===== config.mk =====
export PLATFORM = asap7
export DESIGN_NAME = serial_subtractor_flat
export DESIGN_NICKNAME = d
export VERILOG_FILES = /design/src/rtl/serial_subtractor_pkg.sv /design/src/rtl/serial_subtractor_if.sv /design/src/rtl/serial_subtractor_half_sub.sv /design/src/rtl/serial_subtractor.sv /design/src/flat_wrapper.sv
export SDC_FILE = /design/constraint.sdc
export NUM_CORES = 1
export LEC_CHECK = 0
export BUFFER_PORTS_ARGS = -buffer_cell BUFx2_ASAP7_75t_R
export CORE_ASPECT_RATIO = 1.5
export CORE_MARGIN = 1.5
export CORE_UTILIZATION = 57
export CORNER = BC
export CTS_CLUSTER_DIAMETER = 15
export DETAILED_ROUTE_END_ITERATION = 7
export PLACE_DENSITY_LB_ADDON = 0.2
export SLEW_MARGIN = 20
export SYNTH_ARGS = -nofsm -noshare
export SYNTH_HDL_FRONTEND = slang
export SYNTH_SLANG_ARGS = --single-unit

===== constraint.sdc =====
# times in ps, capacitances in fF
create_clock -name clk -period 230 [get_ports clk]
set_input_delay 23 -clock clk [delete_from_list [all_inputs] [get_ports clk]]
set_output_delay 23 -clock clk [all_outputs]
set_load 5 [all_outputs]

===== src/rtl/serial_subtractor_pkg.sv =====
// Shared definitions for the bit-serial subtractor: FSM state encoding.
package sub_pkg;

  typedef enum logic [1:0] {
    S_IDLE  = 2'd0,
    S_SHIFT = 2'd1,
    S_DONE  = 2'd2
  } state_t;

endpackage : sub_pkg


===== src/rtl/serial_subtractor_if.sv =====
// Request/response bundle of the serial subtractor: operands in, result and status out.
interface serial_subtractor_if #(
  parameter int WIDTH = 8
);

  logic             start;
  logic [WIDTH-1:0] a;
  logic [WIDTH-1:0] b;
  logic             busy;
  logic             done;
  logic [WIDTH-1:0] diff;
  logic             borrow_out;

  modport master (
    output start, a, b,
    input  busy, done, diff, borrow_out
  );

  modport slave (
    input  start, a, b,
    output busy, done, diff, borrow_out
  );

endinterface : serial_subtractor_if


===== src/rtl/serial_subtractor_half_sub.sv =====
// Half-subtractor cell: difference and borrow of x - y for single bits.
module half_subtractor (
  input  logic i_x,
  input  logic i_y,
  output logic o_d,
  output logic o_bo
);

  assign o_d  = i_x ^ i_y;
  assign o_bo = ~i_x & i_y;

endmodule : half_subtractor


===== src/rtl/serial_subtractor.sv =====
// Bit-serial unsigned subtractor: a - b, one bit per clock LSB first, with a
// single borrow flop chaining the bits and a start/busy/done handshake.
module serial_subtractor
  import sub_pkg::*;
#(
  parameter int WIDTH = 8
) (
  input  logic                clk,
  input  logic                rst_n,
  serial_subtractor_if.slave  bus
);

  localparam int CW = $clog2(WIDTH + 1);

  state_t           r_state;
  state_t           w_state_next;
  logic [WIDTH-1:0] r_a_sh;
  logic [WIDTH-1:0] r_b_sh;
  logic [WIDTH-1:0] r_res;
  logic [WIDTH-1:0] r_diff;
  logic [WIDTH-1:0] w_res_next;
  logic [CW-1:0]    r_cnt;
  logic             r_brw;
  logic             r_borrow_out;
  logic             r_busy;
  logic             r_done;
  logic             w_d1;
  logic             w_bo1;
  logic             w_d;
  logic             w_bo2;
  logic             w_brw_next;
  logic             w_last;

  // Full-subtractor step: (a - b) first, then subtract the incoming borrow.
  half_subtractor u_hs_ab (
    .i_x  (r_a_sh[0]),
    .i_y  (r_b_sh[0]),
    .o_d  (w_d1),
    .o_bo (w_bo1)
  );

  half_subtractor u_hs_brw (
    .i_x  (w_d1),
    .i_y  (r_brw),
    .o_d  (w_d),
    .o_bo (w_bo2)
  );

  assign w_brw_next = w_bo1 | w_bo2;
  assign w_last     = (r_cnt == CW'(WIDTH - 1));

  generate
    if (WIDTH == 1) begin : g_res_w1
      assign w_res_next = w_d;
    end else begin : g_res_wn
      assign w_res_next = {w_d, r_res[WIDTH-1:1]};
    end
  endgenerate

  // Next-state logic.
  always_comb begin
    w_state_next = r_state;
    case (r_state)
      S_IDLE: begin
        if (bus.start) begin
          w_state_next = S_SHIFT;
        end else begin
          w_state_next = S_IDLE;
        end
      end
      S_SHIFT: begin
        if (w_last) begin
          w_state_next = S_DONE;
        end else begin
          w_state_next = S_SHIFT;
        end
      end
      S_DONE:  w_state_next = S_IDLE;
      default: w_state_next = S_IDLE;
    endcase
  end

  // State register; busy/done are registered decodes of the next state.
  always_ff @(posedge clk or negedge rst_n) begin
    if (!rst_n) begin
      r_state <= S_IDLE;
      r_busy  <= 1'b0;
      r_done  <= 1'b0;
    end else begin
      r_state <= w_state_next;
      r_busy  <= (w_state_next == S_SHIFT);
      r_done  <= (w_state_next == S_DONE);
    end
  end

  // Operand capture, bit-serial shifting and result hand-off.
  always_ff @(posedge clk or negedge rst_n) begin
    if (!rst_n) begin
      r_a_sh       <= '0;
      r_b_sh       <= '0;
      r_res        <= '0;
      r_brw        <= 1'b0;
      r_cnt        <= '0;
      r_diff       <= '0;
      r_borrow_out <= 1'b0;
    end else begin
      case (r_state)
        S_IDLE: begin
          if (bus.start) begin
            r_a_sh <= bus.a;
            r_b_sh <= bus.b;
            r_brw  <= 1'b0;
            r_cnt  <= '0;
          end
        end
        S_SHIFT: begin
          r_a_sh <= r_a_sh >> 1;
          r_b_sh <= r_b_sh >> 1;
          r_res  <= w_res_next;
          r_brw  <= w_brw_next;
          r_cnt  <= r_cnt + CW'(1);
          // diff/borrow_out only change here, so they hold across later starts.
          if (w_last) begin
            r_diff       <= w_res_next;
            r_borrow_out <= w_brw_next;
          end
        end
        S_DONE: begin
          r_cnt <= '0;
        end
        default: begin
          r_cnt <= '0;
        end
      endcase
    end
  end

  assign bus.busy       = r_busy;
  assign bus.done       = r_done;
  assign bus.diff       = r_diff;
  assign bus.borrow_out = r_borrow_out;

endmodule : serial_subtractor


===== src/flat_wrapper.sv =====
// flat-port wrapper written by rule: the top's interface ports become plain ports
module serial_subtractor_flat import sub_pkg::*;
#(
  parameter int WIDTH = 8
)
  (clk, rst_n, bus_start, bus_a, bus_b, bus_busy, bus_done, bus_diff, bus_borrow_out);
  serial_subtractor_if #(.WIDTH(WIDTH)) bus_i ();
  input  logic clk;
  input  logic rst_n;
  input wire logic [$bits(bus_i.start)-1:0] bus_start;
  input wire logic [$bits(bus_i.a)-1:0] bus_a;
  input wire logic [$bits(bus_i.b)-1:0] bus_b;
  output wire logic [$bits(bus_i.busy)-1:0] bus_busy;
  output wire logic [$bits(bus_i.done)-1:0] bus_done;
  output wire logic [$bits(bus_i.diff)-1:0] bus_diff;
  output wire logic [$bits(bus_i.borrow_out)-1:0] bus_borrow_out;
  assign bus_i.start = bus_start;
  assign bus_i.a = bus_a;
  assign bus_i.b = bus_b;
  assign bus_busy = bus_i.busy;
  assign bus_done = bus_i.done;
  assign bus_diff = bus_i.diff;
  assign bus_borrow_out = bus_i.borrow_out;
  serial_subtractor #(.WIDTH(WIDTH)) u_core (.clk(clk), .rst_n(rst_n), .bus(bus_i));
endmodule

**Word level (Yosys, flattened, before mapping)**

Cells that the tools add are included.

- Register bits after elaboration: 42
- Latch bits: 0
- Memory bits (writable): 0
- Memory bits (read-only): 0
- Output and inout bits: 11
- Logic and storage cells: 38
- Memories: 0

- $add $sub $neg: 1
- Multipliers: 0
- Div/mod/pow operators: 0
- Order comparisons: 0
- Equal/unequal tests: 5
- Shift operators: 0
- Mux-type cells: 11
- Bitwise gates (word level): 7
- Reductions and logical operators: 4

Operators with widths:

| kind | count |
|---|---|
| 8-bit one-hot mux with 2 select lines | 2 |
| 8-bit two-way mux | 2 |
| 4-bit one-hot mux with 2 select lines | 1 |
| 4-bit by 1-bit adder with 4-bit output, second input constant | 1 |
| 2-bit by 1-bit == test with 1-bit output, second input constant | 2 |
| 4-bit by 3-bit == test with 1-bit output, second input constant | 1 |
| 4-bit two-way mux | 1 |
| 2-bit one-hot mux with 2 select lines | 1 |
| 2-bit AND reduction | 2 |
| 1-bit bitwise AND | 2 |
| 2-bit == test, second input constant | 1 |
| 2-bit zero test | 1 |
| 1-bit two-way mux | 2 |
| 2-bit two-way mux | 1 |
| 2-bit inequality test, second input constant | 1 |
| 1-bit NOT | 2 |
| 1-bit one-hot mux with 2 select lines | 1 |
| 2-bit nonzero test | 1 |
| 1-bit bitwise XOR | 2 |
| 1-bit bitwise OR | 1 |

**Logic depth before layout (Yosys ltp)**

Gate-level depths: netlist of the first run.

- Word-level depth: 5
- Mapped depth: 6
- Gate-level depth less buffers: 4

**Hierarchy**

From an unflattened synthesis of the first run, not the netlist that was laid out.

- Cells, all modules: 192
- Area total of the unflattened synthesis: 28.256 µm²

By module, submodules not included:

| module | instances | cells an instance | area an instance (µm²) | sequential area each (µm²) |
|---|---|---|---|---|
| serial_subtractor | 1 | 186 | 27.527 | 14.784 |
| half_subtractor | 2 | 3 | 0.364 | 0.000 |

**Least setup slack after synthesis of the first run**

OpenSTA, ideal clock, no wires.

- Path type: register to register
- Start: register u_core.r_cnt[0]
- End: register u_core.r_diff[7] (netlist: u_core.bus.diff[7])
- Library setup time: 14.7 ps
- Arrival: 162.7 ps
- Required time: 215.3 ps
- Setup slack: 52.6 ps
- Cell stages (with the launch flop): 7
- Buffers on the path: 2
- Period minus slack after synthesis: 177.4 ps
- Cell sequence: DFFASRHQNx1 > OR3x1 > OR4x1 > BUFx6f > INVx5 > BUFx12f > AO21x2

- Word-level cells in the longest chain between the ends: 2

Ends and longest elaborated chain:

| element | line | text |
|---|---|---|
| start, declared | serial_subtractor.sv:22 | `logic [CW-1:0] r_cnt;` |
| start signal, assigned | serial_subtractor.sv:121 | `r_cnt <= r_cnt + CW'(1);` |
| 4-bit by 3-bit == test with 1-bit output | serial_subtractor.sv:50 | `assign w_last = (r_cnt == CW'(WIDTH - 1));` |
| 2-bit AND reduction (no line) | -- |  |
| end signal, assigned | serial_subtractor.sv:124 | `r_diff <= w_res_next;` |
| end, declared | serial_subtractor.sv:20 | `logic [WIDTH-1:0] r_diff;` |

No other way between the ends.
A chain may end at the register's enable or synchronous reset.

**Worst setup path in the final report of the first run**

- Start: register u_core.r_cnt[1]
- End: register u_core.r_diff[7] (netlist: u_core.bus.diff[7])

Same word-level chain as after synthesis.

==> impl_metrics.yaml, run 1 <==
cts:
  cts.path.max_buffers: 2
  cts_tree: "built"
  clkSinkCount: 39
  clock_latency_ps: 38
  holdBufCountCts: 2
  cts_buffers: 5
  root_buffer: "BUFx2"
  h-tree-depth: 2
  postCtsSetupBuffers: 0
  post_cts_resized: 0
  cts.reportedPaths.clkPinSlew_ps: 23
global_routing:
  first_global_vias: 1787
  track_usage: 0.0615
  grt_max_degree: 40
  grt_pass1_wl_um: 824
  overflow: 0
timing:
  fin_ws_ps: 38.1
  tns_ps: 0
  slew_headroom: 0.571
  hold_viol: 1
  slew_violations: 0
  hold_ws_ps: -1.30
  clock_skew_ps: 3.13
  period_share: 0.834
  rsz0062_at_grt: "false"
  min_period_ps: 192
  clock.fmax_mhz: 5210
  max_slew.worst_pin.slew_ps: 137
  finalSetupViolations: 0
yosys:
  synth_top_area_cell: "DFFASRHQNx1"
  synthDistinctLibCells: 24
  synthArstFlopShare: 1.00
  syn_inst: 185
  postSynthAreaPerCell_um2: 0.151
  synthTopCellsByArea: "DFFASRHQNx1 (53%), AOI21x1 (12%), OA211x2 (6.3%), OR3x1 (5.6%), INVx1 (4.9%)"
  ys.flop_type: "DFFASRHQNx1"
  synth.most_common_cell: "DFFASRHQNx1"
  synth-seq-cells: 39
  synth_top_area_frac: 0.530
  yosys_warnings: 1
  syn_area_um2: 27.9
  synthTopCellsByCount: "DFFASRHQNx1 (39), INVx1 (31), AOI21x1 (28)"
  yosysSeqAreaShare: 0.530
status:
  violations: "negative hold slack"
  status: "complete, but fails checks"
place:
  dp_cells: 309
  place_area_um2: 33.0
  place_congestion: 0.519
  hpwl_um: 367
  post-place-ws_ps: 42.2
  io_buffers: 29
detailed_routing:
  ant_nets: 0
  drt-vias-per-instance: 6.01
  drt_iter0_drc: 44
  routed_wl_um: 496
  drc: 0
  vias: 1904
  drt_pass1_iterations: 2
  wire_per_inst_um: 1.56
critical_path:
  crit_path_start_kind: "flip-flop"
  cp_data_required_time_ps: 256
  path_buf_inv: 1
  crit_arrival_ps: 218
  path_class: "flip-flop to flip-flop"
  cp_max_fo: 11
  critPathCaptureType: "flip-flop"
  crit_path_top_delay_cell: "DFFASRHQNx1"
  cp_cell_sequence: "OR3x1 > OR4x1 > INVx5 > AO21x2"
  crit_family: "simple AND/OR/NAND/NOR gates"
  crit_path_max_incr_delay_ps: 56
finish:
  synthToLayoutAreaGrowth_pct: 20.2
  drive_gt1_frac: 0.298
  fin_area_um2: 33.5
  fin_cells: 317
  final_core_util: 0.707
  antenna_cells: 0
  num-nets-final: 276
power:
  leakage_nw: 14.7
  p_total_mw: 1.35
  power_per_cell_area_nw_per_um2: 40200
  ir_drop_mv: 14.8
floorplanning:
  dieArea_um2: 101
  die_w_um: 8.71
  fp.dieH_um: 11.6
  core_area_um2: 47.5
  io_pins: 30
  initial_core_util: 0.588
  rows: 31
worst_hold_path:
  holdCritPathClass: "input port to async pin"
run:
  max_cap_viol_count: 0
[report_power, final]
group / leakage [nW] / switching (mW) / total (mW) / internal, mW
Clock: 0.261 / 0.0764 / 0.112 / 0.0351
Combinational: 9.86 / 0.361 / 0.695 / 0.334
Sequential: 4.58 / 0.104 / 0.541 / 0.437
Total: 14.7 / 0.542 / 1.35 / 0.806
[metal layers]
| layer | vias up | GRT usage | wire [µm] |
|---|---|---|---|
| M1 | 712 | - | - |
| M2 | 1052 | 0.124 | 165 |
| M3 | 117 | 0.131 | 263 |
| M4 | 23 | 0.0232 | 50 |
| M5 | 0 | 0.0206 | 17 |
| M6 | 0 | 0 | 0 |
| M7 | - | 0 | 0 |
[kinds of logic after synthesis]
family	count (synthesis)	synth area share
adder cells (fa/ha/maj)	1	0.00731
AND/OR/NAND/NOR	46	0.146
other	1	0.00157
flip-flops	39	0.530
AO/OA/AOI/OAI	54	0.222
buffers and inverters	44	0.0935
[registers in the layout, summed over array words and instances (netlist names)]
| name | cells |
|---|---|
| u_core.r_a_sh | 8 |
| u_core.bus.done | 1 |
| u_core.bus.diff | 8 |
| u_core.r_b_sh | 8 |
| u_core.r_brw | 1 |
| u_core.r_cnt | 4 |
| u_core.bus.borrow_out | 1 |
| u_core.bus.busy | 1 |
| u_core.r_res | 7 |
[placed cells by master, fill, tap and decap left out]
cell type | synthesis | layout
OR3x1 | 18 | 18
NAND2x1 | 2 | 2
OR4x1 | 1 | 1
INVx5 | 1 | 1
AO21x1 | 4 | 4
NOR2x1 | 1 | 1
BUFx2 | 9 | 37
OA211x2 | 15 | 15
BUFx3 | 0 | 6
OAI22x1 | 1 | 1
OR3x4 | 1 | 1
AO22x1 | 2 | 2
AO21x2 | 1 | 1
TIEHIx1 | 1 | 39
INVx4 | 1 | 1
DFFASRHQNx1 | 39 | 39
AND2x2 | 12 | 12
FAx1 | 1 | 1
AOI21x1 | 28 | 28
INVx1 | 31 | 31
OA21x2 | 2 | 2
OAI21x1 | 1 | 1
AND3x1 | 11 | 11
[final timing paths]
path / startpoint / to / slack [ps] / cells past startpoint
setup / recovery: u_core.r_cnt[1]$_DFFE_PN0P_ / u_core.bus.diff[7]$_DFFE_PN0P_ / 38 / 4
min in group clk: bus_b[7] / u_core.r_b_sh[7]$_DFFE_PN0P_ / 6 / 3
hold reg to reg: u_core.r_a_sh[3]$_DFFE_PN0P_ / u_core.r_a_sh[3]$_DFFE_PN0P_ / 39 / 1
max in group asynchronous: rst_n / u_core.r_cnt[2]$_DFFE_PN0P_ / 196 / 1
setup reg to reg: u_core.r_cnt[1]$_DFFE_PN0P_ / u_core.bus.diff[7]$_DFFE_PN0P_ / 38 / 4
hold / removal: rst_n / u_core.bus.diff[0]$_DFFE_PN0P_ / -1 / 1
[layout make-up]
type | count | area (µm²)
flip-flops and latches | 39 | 14.8
fillers | 258 | 13.9
multi-input cells | 101 | 10.5
repair buffers | 37 | 2.78
well taps | 62 | 1.81
tie cells | 39 | 1.71
inverters | 33 | 1.55
clock buffers | 6 | 0.437
(Power assumes the default switching activity.)
==> run 2, diff against run 1 <==
Settings changed: CORE_UTILIZATION 57 to 52.
Clock period 230 ps to 174 ps, I/O delays scaled along.
==> impl_metrics.yaml, run 2 (synthesis results as in run 1) <==
status:
  status: "finished clean"
global_routing:
  track_usage: 0.0610
  grt_pass1_wl_um: 864
  overflow: 0
  first_global_vias: 1894
  grt_max_degree: 40
power:
  p_clk_frac: 0.111
  p_sw_uw: 730
  power_per_cell_area_nw_per_um2: 54000
  p_total_mw: 1.89
  ir_drop_mv: 8.99
  leakage_nw: 16.3
  p_comb_frac: 0.515
  internal_power_mw: 1.16
  p_sw_frac: 0.386
  p_seq_frac: 0.374
floorplanning:
  fp.dieH_um: 12.0
  die_w_um: 8.98
  dieArea_um2: 108
  initial_core_util: 0.544
  rows: 32
  core_area_um2: 51.3
  io_pins: 30
finish:
  final_cell_mix: "DFFASRHQNx1 (39), TIEHIx1 (39), BUFx2 (38)"
  synthToLayoutAreaGrowth_pct: 25.4
  num-nets-final: 287
  fin_cells: 331
  final_core_util: 0.682
  antenna_cells: 0
  num-fill-cells: 277
  drive_gt1_frac: 0.333
timing:
  clock.fmax_mhz: 5990
  hold_viol: 0
  rsz0062_at_grt: "false"
  max_slew.worst_pin.slew_ps: 130
  min_period_ps: 167
  slew_violations: 0
  period_share: 0.959
  fin_ws_ps: 7.17
  slew_headroom: 0.594
  hold_ws_ps: 2.48
  clock_skew_ps: 3.09
  finalSetupViolations: 0
cts:
  h-tree-depth: 2
  clkSinkCount: 39
  cts.reportedPaths.clkPinSlew_ps: 26
  cts_buffers: 5
  cts.path.max_buffers: 2
  cts_tree: "built"
  root_buffer: "BUFx2"
  clock_latency_ps: 39
place:
  io_buffers: 29
  dp_cells: 316
  hpwl_um: 364
  place_congestion: 0.509
  post-place-ws_ps: 0.451
detailed_routing:
  drt_iter0_drc: 43
  routed_wl_um: 511
  drc: 0
  vias: 1926
  ant_nets: 0
  drt-vias-per-instance: 5.82
  drt_pass1_iterations: 3
  wire_per_inst_um: 1.54
critical_path:
  critPathCaptureType: "output pin"
  cp_max_fo: 16
  cp_data_required_time_ps: 157
  path_class: "flip-flop to output pin"
  crit_arrival_ps: 149
  crit_path_start_kind: "flip-flop"
  ff2ff_path_depth: 4
worst_hold_path:
  holdCritPathClass: "input port to flip-flop"
  holdPathStages: 4
run:
  max_cap_viol_count: 0
-- run 2: cell types whose count changed in the layout (fill, tap and decap cells not counted), sizes merged --
cell / previous run / this run
BUF: 43 / 54
OA21: 2 / 3
-- run 2: worst paths after layout --
| check | slack (ps) | start | to |
|---|---|---|---|
| setup / recovery | 7 | u_core.bus.done$_DFF_PN0_ | bus_done |
| hold / removal | 2 | bus_b[4] | u_core.r_b_sh[4]$_DFFE_PN0P_ |
| setup reg to reg | 7 | u_core.r_cnt[2]$_DFFE_PN0P_ | u_core.bus.diff[7]$_DFFE_PN0P_ |
| hold reg to reg | 39 | u_core.r_brw$_DFFE_PN0P_ | u_core.r_brw$_DFFE_PN0P_ |
| max in group asynchronous | 136 | rst_n | u_core.r_res[4]$_DFFE_PN0P_ |
| min in group asynchronous | 8 | rst_n | u_core.bus.diff[1]$_DFFE_PN0P_ |
-- run 2: repair_timing --
item | in CTS | in global routing
endpoints found under the hold margin | 2 | 1
setup buffers | 0 | 2
cloned | 0 | 1
hold buffers | 4 | 1
setup endpoints to repair | 1 | 15
resized for setup | 1 | 2
-- run 2: critical path, stage by stage (launching register included) --
cell	delay, ps
DFFASRHQNx1	60
INVx4	10
BUFx6f	17
BUFx3	19
-- run 2: metrics by stage --
step / instance area, µm² / TNS, ps
final: 35.0 / 0
after detailed placement: 33.5 / 0
after floorplan: 29.6 / -1.37
after global routing: 35.0 / 0
after CTS: 34.6 / 0
after global placement: 33.5 / 0
-- run 2: metal layers --
layer | vias to the layer above | routed length [µm] | track usage
M1 | 737 | - | -
M2 | 1072 | 176 | 0.127
M3 | 103 | 273 | 0.127
M4 | 14 | 43 | 0.0230
M5 | 0 | 17 | 0.0197
M6 | 0 | 0 | 0
M7 | - | 0 | 0
-- run 2: cell type report --
type                       count  area, µm²  area share
tie                           39       1.71      0.0487
sequential                    39       14.8       0.422
clock buffer                   7      0.773      0.0221
timing repair buffer          47       3.69       0.105
inverter                      33       1.55      0.0441
multi-input combinational    102       10.7       0.304
tap                           64       1.87      0.0533
-- run 2: power by group through the flow --
stage          sequential (mW)  clock (mW)  combinational [mW]
2_1_floorplan            0.716           0               0.807
6_report                 0.707       0.209               0.973
3_3_place_gp             0.719           0               0.943
5_1_grt                  0.721       0.218                1.02
4_1_cts                  0.709       0.211               0.956
3_5_place_dp             0.721           0               0.949
==> run 3, diff against run 2 <==
Settings changed: CORE_MARGIN 1.5 to 1.2.
==> impl_metrics.yaml, run 3 (synthesis results as in run 1) <==
timing:
  slew_headroom: 0.610
  finalSetupViolations: 0
  clock_skew_ps: 3.57
  max_slew.worst_pin.slew_ps: 125
  min_period_ps: 169
  hold_viol: 0
  period_share: 0.969
  slew_violations: 0
  rsz0062_at_grt: "false"
  clock.fmax_mhz: 5930
cts:
  h-tree-depth: 2
  clkSinkCount: 39
  clock_latency_ps: 39
  cts.path.max_buffers: 2
  cts_tree: "built"
  root_buffer: "BUFx2"
  post_cts_resized: 0
  cts.reportedPaths.clkPinSlew_ps: 26
  cts_buffers: 5
critical_path:
  path_class: "flip-flop to output pin"
  cp_cell_sequence: "BUFx6f > INVx4 > BUFx3 > BUFx2"
  path_depth: 4
  crit_path_start_kind: "flip-flop"
  critPathCaptureType: "output pin"
  crit_path_top_delay_cell: "DFFASRHQNx1"
  crit_path_max_incr_delay_ps: 46
  ff2ff_path_depth: 5
  crit_arrival_ps: 151
  cp_max_fo: 13
  cp_data_required_time_ps: 157
  path_buf_inv: 4
  crit_family: "buffers and inverters"
floorplanning:
  io_pins: 30
  initial_core_util: 0.544
  core_area_um2: 51.3
  dieArea_um2: 95.3
  fp.dieH_um: 11.4
  rows: 32
  die_w_um: 8.38
global_routing:
  track_usage: 0.0694
  overflow: 0
  grt_util_m2: 0.138
  grt-busiest-layer: "M3"
  use_m4: 0.0221
  m3_usage: 0.152
  grt_max_degree: 40
  grt_pass1_wl_um: 835
  first_global_vias: 1839
finish:
  num-fill-cells: 294
  drive_gt1_frac: 0.335
  synthToLayoutAreaGrowth_pct: 25.8
  final_core_util: 0.684
  final_common_cell: "BUFx2"
  antenna_cells: 0
  fin_area_um2: 35.1
  num-nets-final: 288
  final_cell_mix: "BUFx2 (40), DFFASRHQNx1 (39), TIEHIx1 (39)"
place:
  io_buffers: 29
  place_area_um2: 33.6
  place_congestion: 0.498
  hpwl_um: 361
power:
  p_seq_frac: 0.374
  p_sw_frac: 0.387
  p_clk_frac: 0.115
  internal_power_mw: 1.16
  power_per_cell_area_nw_per_um2: 54000
  p_comb_frac: 0.511
  ir_drop_mv: 9.39
  p_sw_uw: 735
  leakage_nw: 16.3
detailed_routing:
  drt-vias-per-instance: 5.73
  drt_pass1_iterations: 4
  routed_wl_um: 490
  vias: 1907
  drt_iter0_drc: 48
  wire_per_inst_um: 1.47
  drc: 0
  ant_nets: 0
worst_hold_path:
  holdPathStages: 4
  holdCritPathClass: "input port to flip-flop"
run:
  max_cap_viol_count: 0
status:
  status: "finished clean"
[run 3: cell types whose count changed in the layout (fill, tap and decap cells not counted), sizes merged]
cell	previous run	this run
BUF	54	56
INV	33	34
OA21	3	2
[run 3: worst min-delay path: stages]
cell and delay, ps:
BUFx2 10, INVx1 4, OA211x2 18, AOI21x1 5
[run 3: area by class of cell]
type / count / area (µm²) / area share
flip-flops and latches: 39 / 14.8 / 0.421
multi-input cells: 101 / 10.5 / 0.298
repair buffers: 49 / 3.89 / 0.111
well taps: 64 / 1.87 / 0.0531
tie cells: 39 / 1.71 / 0.0486
inverters: 33 / 1.55 / 0.0440
clock buffers: 7 / 0.773 / 0.0220
clock inverters: 1 / 0.0729 / 0.00208
[run 3: metal layers]
layer | wire (µm) | up-vias | share of wire
M1 | - | 738 | -
M6 | 0 | 0 | 0
M3 | 269 | 88 | 0.55
M4 | 35 | 19 | 0.071
M5 | 16 | 0 | 0.033
M2 | 168 | 1062 | 0.34
M7 | 0 | - | 0
[run 3: timing repair]
item | 4_1_cts | 5_1_grt
setup endpoints to repair | 1 | 9
setup buffers | 2 | 1
hold endpoints to repair | 12 | 1
pin swaps | 0 | 1
hold buffers | 5 | 1
[run 3: per-stage QoR]
stage,setup TNS (ps),hold slack (ps),instances,setup WS (ps),power [mW]
after floorplan,-1.37,0.497,223,-1.37,1.52
after global placement,0,31.0,316,6.70,1.67
after detailed placement,0,31.2,316,6.40,1.68
after CTS,0,1.48,331,5.59,1.90
after global routing,0,0.0679,333,0.119,1.97
final,0,1.68,333,5.43,1.90
[run 3: final timing paths]
path                       slack (ps)                    startpoint                              to
max                                 5     u_core.bus.done$_DFF_PN0_                        bus_done
min                                 2                      bus_a[5]    u_core.r_a_sh[5]$_DFFE_PN0P_
max reg2reg                         6   u_core.r_cnt[2]$_DFFE_PN0P_  u_core.bus.diff[7]$_DFFE_PN0P_
min reg2reg                        39  u_core.r_a_sh[2]$_DFFE_PN0P_    u_core.r_a_sh[2]$_DFFE_PN0P_
max in group asynchronous         139                         rst_n    u_core.r_b_sh[3]$_DFFE_PN0P_
min in group asynchronous           8                         rst_n     u_core.r_res[2]$_DFFE_PN0P_
[run 3: power by group through the flow]
stage | clock network (mW) | logic [mW] | registers (mW)
final | 0.219 | 0.970 | 0.709
after global routing | 0.232 | 1.02 | 0.721
after CTS | 0.221 | 0.969 | 0.711
after detailed placement | 0 | 0.959 | 0.721
after global placement | 0 | 0.952 | 0.720
after floorplan | 0 | 0.807 | 0.716
